`src/rtl/tdm_demux4_b4_pkg.sv`:
```
// Shared types and constants for the 4-slot TDM receive demultiplexer.
// Holds the framing state enum and the channel/slot geometry.
package tdm_pkg;

    localparam int N_CH      = 4;
    localparam int SLOT_W    = 2;
    localparam int WIDTH_DEF = 4;

    typedef enum logic [1:0] {
        HUNT   = 2'd0,
        CHECK  = 2'd1,
        LOCKED = 2'd2
    } tdm_state_t;

endpackage

```
`src/rtl/tdm_demux4_b4_chan_reg.sv`:
```
// One-entry valid/ready holding register for a single output channel.
// A load wins over a drain, so a same-cycle drain and load refills without a bubble.
module tdm_chan_reg #(
    parameter int WIDTH = 4
) (
    input  logic             clk,
    input  logic             rst,
    input  logic             load,
    input  logic [WIDTH-1:0] data,
    input  logic             ready,
    output logic             valid,
    output logic [WIDTH-1:0] q
);

    always_ff @(posedge clk) begin
        if (rst) begin
            valid <= 1'b0;
            q     <= '0;
        end else if (load) begin
            valid <= 1'b1;
            q     <= data;
        end else if (ready) begin
            valid <= 1'b0;
        end
    end

endmodule

```
`src/rtl/tdm_demux4_b4.sv`:
```
// Receive end of the 4-slot TDM link: frame lock FSM, slot tracking and
// per-slot delivery into four valid/ready channel registers.
//
//   state  | meaning
//   -------+-----------------------------------------------------------
//   HUNT   | waiting for an in_sof beat; everything else is dropped
//   CHECK  | counting well-formed frames, nothing delivered
//   LOCKED | slot k goes to channel k; framing mismatch drops back to HUNT
module tdm_demux4_b4
    import tdm_pkg::*;
#(
    parameter int WIDTH       = WIDTH_DEF,
    parameter int LOCK_FRAMES = 2
) (
    input  logic              clk,
    input  logic              rst,
    input  logic [WIDTH-1:0]  in_data,
    input  logic              in_valid,
    input  logic              in_sof,
    output logic              in_ready,
    output logic [SLOT_W-1:0] S,
    output logic [WIDTH-1:0]  D0,
    output logic [WIDTH-1:0]  D1,
    output logic [WIDTH-1:0]  D2,
    output logic [WIDTH-1:0]  D3,
    output logic [N_CH-1:0]   D_valid,
    input  logic [N_CH-1:0]   D_ready,
    output logic              locked,
    output logic              frame_done,
    output logic              sync_err
);

    localparam int GC_W = $clog2(LOCK_FRAMES + 1);
    localparam logic [SLOT_W-1:0] LAST_SLOT = SLOT_W'(N_CH - 1);

    tdm_state_t        state_q, state_d;
    logic [SLOT_W-1:0] slot_q, slot_d;
    logic [GC_W-1:0]   good_q, good_d;
    logic              frame_done_d, sync_err_d;
    logic              acc, mism;
    logic [N_CH-1:0]   load;
    logic [WIDTH-1:0]  d_q [N_CH];

    // Once locked, only the channel the next beat targets can stall the link.
    assign in_ready = (state_q == LOCKED) ? (!D_valid[slot_q] | D_ready[slot_q]) : 1'b1;
    assign acc      = in_valid & in_ready;
    assign mism     = acc & (in_sof != (slot_q == '0));
    assign locked   = (state_q == LOCKED);
    assign S        = slot_q;

    always_comb begin
        state_d      = state_q;
        slot_d       = slot_q;
        good_d       = good_q;
        frame_done_d = 1'b0;
        sync_err_d   = 1'b0;
        case (state_q)
            HUNT: begin
                if (acc && in_sof) begin
                    state_d = CHECK;
                    slot_d  = SLOT_W'(1);
                    good_d  = '0;
                end
            end
            CHECK: begin
                if (mism) begin
                    state_d = HUNT;
                    slot_d  = '0;
                end else if (acc) begin
                    slot_d = slot_q + 1'b1;
                    if (slot_q == LAST_SLOT) begin
                        good_d = good_q + 1'b1;
                        if (good_q == GC_W'(LOCK_FRAMES - 1)) state_d = LOCKED;
                    end
                end
            end
            LOCKED: begin
                if (mism) begin
                    sync_err_d = 1'b1;
                    state_d    = HUNT;
                    slot_d     = '0;
                end else if (acc) begin
                    slot_d       = slot_q + 1'b1;
                    frame_done_d = (slot_q == LAST_SLOT);
                end
            end
            default: begin
                state_d = HUNT;
                slot_d  = '0;
            end
        endcase
    end

    always_ff @(posedge clk) begin
        if (rst) begin
            state_q    <= HUNT;
            slot_q     <= '0;
            good_q     <= '0;
            frame_done <= 1'b0;
            sync_err   <= 1'b0;
        end else begin
            state_q    <= state_d;
            slot_q     <= slot_d;
            good_q     <= good_d;
            frame_done <= frame_done_d;
            sync_err   <= sync_err_d;
        end
    end

    for (genvar k = 0; k < N_CH; k++) begin : g_chan
        assign load[k] = acc & locked & !mism & (slot_q == SLOT_W'(k));

        tdm_chan_reg #(.WIDTH(WIDTH)) u_chan (
            .clk   (clk),
            .rst   (rst),
            .load  (load[k]),
            .data  (in_data),
            .ready (D_ready[k]),
            .valid (D_valid[k]),
            .q     (d_q[k])
        );
    end

    assign D0 = d_q[0];
    assign D1 = d_q[1];
    assign D2 = d_q[2];
    assign D3 = d_q[3];

endmodule

```
`config.mk`:
```
export PLATFORM = asap7
export DESIGN_NAME = tdm_demux4_b4
export DESIGN_NICKNAME = d
export VERILOG_FILES = /design/src/rtl/tdm_demux4_b4_pkg.sv /design/src/rtl/tdm_demux4_b4_chan_reg.sv /design/src/rtl/tdm_demux4_b4.sv
export SDC_FILE = /design/constraint.sdc
export NUM_CORES = 1
export LEC_CHECK = 0
export BUFFER_PORTS_ARGS = -buffer_cell BUFx2_ASAP7_75t_R
export CORE_MARGIN = 2
export CORE_UTILIZATION = 50
export CORNER = WC
export CTS_CLUSTER_SIZE = 20
export DETAILED_ROUTE_END_ITERATION = 8
export MAX_ROUTING_LAYER = M5
export PLACE_DENSITY = 0.75
export RECOVER_POWER = 100
export SETUP_SLACK_MARGIN = 15.0
export SLEW_MARGIN = 20
export SYNTH_ARGS = -nofsm -noshare
export SYNTH_HDL_FRONTEND = slang
export SYNTH_HIERARCHICAL = 1
export SYNTH_MINIMUM_KEEP_SIZE = 0
export SYNTH_SLANG_ARGS = --single-unit
```
`constraint.sdc`:
```
# times in ps, capacitances in fF
create_clock -name clk -period 770 [get_ports clk]
set_clock_uncertainty 20 [all_clocks]
set_input_delay 154 -clock clk [delete_from_list [all_inputs] [get_ports clk]]
set_output_delay 154 -clock clk [all_outputs]
set_load 1 [all_outputs]
```
==> flow_metrics.py, run 1 <==
metrics = {
    "clock_tree": {
        "cts_buffers": 3,
        "post_cts_resized": 0,
        "clockBufferDepth": 2,
        "cts.sinks": 28,
        "cts_tree": "built",
        "cts-root-buf": "BUFx2",
        "cts_setup_buffers": 0,
        "cts_hold_buf": 0,
        "cts_max_level": 1,
        "clk_latency_ps": 78,
        "clkTransAtPathRegs_ps": 72,
    },
    "critical_path": {
        "cp_data_required_time_ps": 596,
        "slowest_stage": "DFFHQNx1",
        "crit_start": "S[1]",
        "path_max_fanout": 10,
        "slowest_delay_ps": 170,
        "cp_cell_sequence": "INVx8, OR3x1, OA211x2, OR3x1, BUFx2",
        "critPathKind": "reg -> out",
        "crit_top_cell": "OR3x1",
        "rr_startpoint": "S[1]",
        "end_kind": "primary output",
        "worst_setup_path_start_kind": "register",
        "arrival_ps": 505,
    },
    "layout": {
        "layout_commonest_cell": "BUFx2",
        "most-common-layout-cells": "BUFx2 (40), INVx1 (38), DFFHQNx1 (28)",
        "syn_to_final_growth_pct": 10.7,
        "drive_gt1_share_pct": 41.6,
        "antenna-diode-count": 0,
        "fin_nets": 232,
    },
    "die": {
        "dieWidth_um": 10.9,
        "die_h_um": 10.9,
        "start_util_pct": 53.8,
        "die_area_um2": 119,
        "io_pins": 38,
        "core_area_um2": 44.1,
        "fp-row-count": 24,
    },
    "sta": {
        "slew_headroom_pct": 41.7,
        "max_clock_freq_mhz": 1470,
        "post-route-min-period_ps": 679,
        "tightest_slew_ps": 187,
        "rsz0062_at_grt": "no",
        "hold_violations": 0,
        "holdWs_ps": 79.7,
        "finalSetupViolCount": 0,
        "fin_tns_setup_ps": 0,
        "timing.final.ws_setup_ps": 91.0,
        "fin_crit_sh_pct": 88.2,
        "drv_slew": 0,
    },
    "placed_design": {
        "dpl.hpwl_um": 333,
        "preCtsSetupSlack_ps": 154,
        "portBuffers": 37,
        "routabilityCongestion": 0.564,
    },
    "job": {
        "drv_cap": 0,
    },
    "yosys": {
        "syn_avg_cell_area_um2": 0.127,
        "netlist.area_leader.share_pct": 34.4,
        "syn-num-nets": 199,
        "syn_area_um2": 23.7,
        "ys_types": 29,
        "netlist_instances": 187,
        "synth_area_leaders": "DFFHQNx1 (34%), OA21x2 (12%), AND2x4 (9.8%)",
        "ys_warn_count": 36,
        "yosysTopAreaCell": "DFFHQNx1",
        "ys_seq_area_share_pct": 34.4,
        "yosys_register_bits": 28,
    },
    "outcome": {
        "outcome": "finished clean",
    },
    "routing": {
        "vias": 1510,
        "drt_wl_total_um": 407,
        "routedWlPerCell_um": 1.52,
        "viasPerCell": 5.66,
        "drc": 0,
        "drt_iter0_markers": 14,
        "first_pass_iters": 3,
        "ant_nets": 0,
    },
    "worst_hold_path": {
        "hp-class": "reg -> reg",
        "min_from": "good_q[1]",
    },
    "power_and_ir_drop": {
        "p_per_area_nw_per_um2": 2310,
        "vdd_ir_drop_max_mv": 0.840,
        "leakage_uw": 0.410,
    },
    "global_route": {
        "overflow": 0,
        "grt_max_degree": 17,
        "track_usage_pct": 5.48,
        "grt_pass1_vias": 1430,
        "grt_pass1_wl_um": 666,
    },
}
per-stage QoR:
stage	area, um^2	instances	power [uW]	utilization [%]
after detailed placement	26.0	263	48.3	59.1
after global placement	26.0	263	48.3	59.1
after global routing	26.3	267	62.6	59.6
after floorplan	23.7	187	46.6	-
final	26.3	267	60.7	59.6
after CTS	26.3	267	61.2	59.7
cells in the mapped netlist, drive strengths merged:
cell type / number
INV: 40
DFFHQN: 28
OA21: 27
NOR2: 23
AND2: 18
AND3: 9
BUF: 9
NAND2: 6
AO21: 4
OR3: 4
AND4: 3
AOI211: 3
AOI21: 3
AND5: 2
AO221: 2
AOI22: 1
OA211: 1
OA31: 1
OR4: 1
OR5: 1
XNOR2: 1
power by group:
part,total [uW],internal [uW],switching (uW)
Clock,13.9,3.67,10.2
Sequential,36.1,34.7,1.34
Combinational,10.8,4.79,5.64
registers in the layout (all words and copies together) (netlist names):
signal,cells
S,2
frame_done,1
g_chan.u_chan/q,16
g_chan.u_chan/valid,4
good_q,2
state_q,2
sync_err,1
routing by layer:
layer / routed length, um / track usage, % / vias to the layer above
M1: - / - / 657
M2: 179 / 9.48 / 762
M3: 164 / 7.10 / 68
M4: 34 / 1.83 / 23
M5: 29 / 2.35 / 0
M6: 0 / - / 0
M7: 0 / - / -
cells by family after synthesis:
kind of cell / synth area share [%]
flip-flops: 34.4
AO/OA/AOI/OAI: 20.0
buffers and inverters: 15.5
XOR/XNOR: 0.676
AND/OR/NAND/NOR: 29.4
area by class of cell:
cell class	instances	area (um^2)
Multi-Input combinational cell	110	11.9
Clock buffer	3	0.219
Fill cell	253	17.8
Clock inverter	1	0.0729
Inverter	40	1.87
Tap cell	48	1.40
Timing Repair Buffer	37	2.70
Sequential cell	28	8.16
worst paths after layout:
path                                 to  slack, ps  depth (start not counted)
setup reg to reg  g_chan[1].u_chan/q[1]        142                          7
setup / recovery               in_ready         91                          5
hold / removal                good_q[1]         80                          2
hold reg to reg               good_q[1]         80                          2
worst max-delay path, delay by kind of cell (launching register included):
kind,cells,cell delay [ps]
buffers and inverters,2,77
AOI/OAI and AO/OA,1,56
DFF,1,170
and+or+nand+nor,2,123
Power figures use the tool's default switching activity.
==> run 2, diff against run 1 <==
--- a/config.mk
+++ b/config.mk
@@ -5,14 +5,14 @@
 export SDC_FILE = /design/constraint.sdc
 export NUM_CORES = 1
 export LEC_CHECK = 0
-export BUFFER_PORTS_ARGS = -buffer_cell BUFx2_ASAP7_75t_R
 export CORE_MARGIN = 2
 export CORE_UTILIZATION = 50
 export CORNER = WC
 export CTS_CLUSTER_SIZE = 20
 export DETAILED_ROUTE_END_ITERATION = 8
+export DONT_BUFFER_PORTS = 1
 export MAX_ROUTING_LAYER = M5
-export PLACE_DENSITY = 0.75
+export PLACE_DENSITY = 0.68
 export RECOVER_POWER = 100
 export SETUP_SLACK_MARGIN = 15.0
 export SLEW_MARGIN = 20
==> flow_metrics.py, run 2 (synthesis gave the netlist of run 1 again) <==
metrics = {
    "outcome": {
        "outcome": "finished clean",
    },
    "layout": {
        "layout.cells.non_filler": 230,
        "fillers": 232,
        "most-common-layout-cells": "INVx1 (38), DFFHQNx1 (28), OA21x2 (27)",
        "top_register": "g_chan.u_chan/q",
        "drive_gt1_share_pct": 29.7,
        "syn_to_final_growth_pct": -0.675,
        "antenna-diode-count": 0,
        "layout_commonest_cell": "INVx1",
        "fin_nets": 195,
        "register_area_um2": 8.16,
        "largest_register_ffs": 16,
        "multi_input_area_um2": 11.9,
        "largestRegisters": "g_chan.u_chan/q x16, g_chan.u_chan/valid x4",
    },
    "clock_tree": {
        "cts_buffers": 3,
        "clkTransAtPathRegs_ps": 71,
        "cts_tree": "built",
        "cts_setup_buffers": 0,
        "cts_max_level": 1,
        "clockBufferDepth": 2,
        "cts-root-buf": "BUFx2",
        "cts.sinks": 28,
        "cts_hold_buf": 0,
        "clk_latency_ps": 79,
        "post_cts_resized": 0,
    },
    "routing": {
        "drt_wl_total_um": 438,
        "first_pass_iters": 2,
        "m3_length_um": 197,
        "viasPerCell": 6.23,
        "drc": 0,
        "vias": 1432,
        "route.m4.wl_um": 47,
        "routedWlPerCell_um": 1.90,
        "wl_m2_um": 166,
        "ant_nets": 0,
        "drt_iter0_markers": 42,
    },
    "critical_path": {
        "worst_setup_path_start_kind": "register",
        "cp_data_required_time_ps": 596,
        "critPathKind": "reg -> out",
        "arrival_ps": 458,
        "end_kind": "primary output",
        "path_max_fanout": 10,
    },
    "sta": {
        "max_clock_freq_mhz": 1580,
        "fin_tns_setup_ps": 0,
        "hold_violations": 0,
        "tightest_slew_ps": 176,
        "finalSetupViolCount": 0,
        "rsz0062_at_grt": "no",
        "post-route-min-period_ps": 632,
        "fin_crit_sh_pct": 82.1,
        "slew_headroom_pct": 45.1,
        "drv_slew": 0,
    },
    "die": {
        "core_area_um2": 44.1,
        "die_h_um": 10.9,
        "dieWidth_um": 10.9,
        "fp-row-count": 24,
        "die_area_um2": 119,
        "start_util_pct": 53.8,
        "io_pins": 38,
    },
    "placed_design": {
        "portBuffers": 0,
        "place_inst": 226,
        "routabilityCongestion": 0.580,
        "dpl.hpwl_um": 361,
    },
    "job": {
        "drv_cap": 0,
    },
    "worst_hold_path": {
        "hp-class": "in -> reg",
    },
    "global_route": {
        "overflow": 0,
        "grt_pass1_wl_um": 711,
        "grt_pass1_vias": 1428,
        "track_usage_pct": 5.93,
        "grt_max_degree": 17,
    },
    "power_and_ir_drop": {
        "p_per_area_nw_per_um2": 2500,
        "leakage_uw": 0.344,
        "vdd_ir_drop_max_mv": 0.755,
    },
}
==> run 2: changes by cell type in the layout (fill, tap and decap cells not counted) <==
cell	delta
BUFx2	-37
==> run 2: report_power, final <==
part	internal (uW)	leakage, uW	switching, uW
Clock	3.66	0.00389	10.2
Combinational	4.05	0.269	4.58
Sequential	34.7	0.0706	1.35
Total	42.4	0.344	16.1
==> run 2: per-layer routing <==
| layer | part of all wire (%) | vias up | global-route usage (%) |
|---|---|---|---|
| M6 | 0 | 0 | - |
| M7 | 0 | - | - |
| M5 | 5.9 | 0 | 2.08 |
| M4 | 11 | 26 | 2.46 |
| M1 | - | 583 | - |
| M2 | 38 | 735 | 9.33 |
| M3 | 45 | 88 | 8.49 |
==> run 2: area by class of cell <==
class | instances | area share, %
Multi-Input combinational cell | 110 | 50.3
Sequential cell | 28 | 34.6
Clock inverter | 1 | 0.309
Tap cell | 48 | 5.94
Inverter | 40 | 7.92
Clock buffer | 3 | 0.928
==> run 2: worst paths after layout <==
| check | start | to | slack, ps | cells after the start |
|---|---|---|---|---|
| max | S[1] | in_ready | 138 | 4 |
| min | rst | state_q[1] | 32 | 1 |
| max reg2reg | S[1] | g_chan[0].u_chan/q[1] | 138 | 7 |
| min reg2reg | good_q[1] | good_q[1] | 81 | 2 |
==> run 2: through the flow <==
step                utilization, %  hold WS [ps]  area (um^2)  power, uW  worst slack, ps
floorplan                        -          78.6         23.7       46.6              242
global placement              52.9          84.3         23.3       46.3              168
detailed placement            52.9          82.7         23.3       46.4              154
CTS                           53.6          30.1         23.6       59.1              135
global route                  53.5          27.9         23.6       60.3              115
finish                        53.5          32.4         23.6       58.8              138
==> run 2: worst max-delay path, cell delays in order, from the launching register on <==
cell      delay (ps)
DFFHQNx1         164
INVx8             29
OR3x1             47
OA211x2           57
OR3x1             82
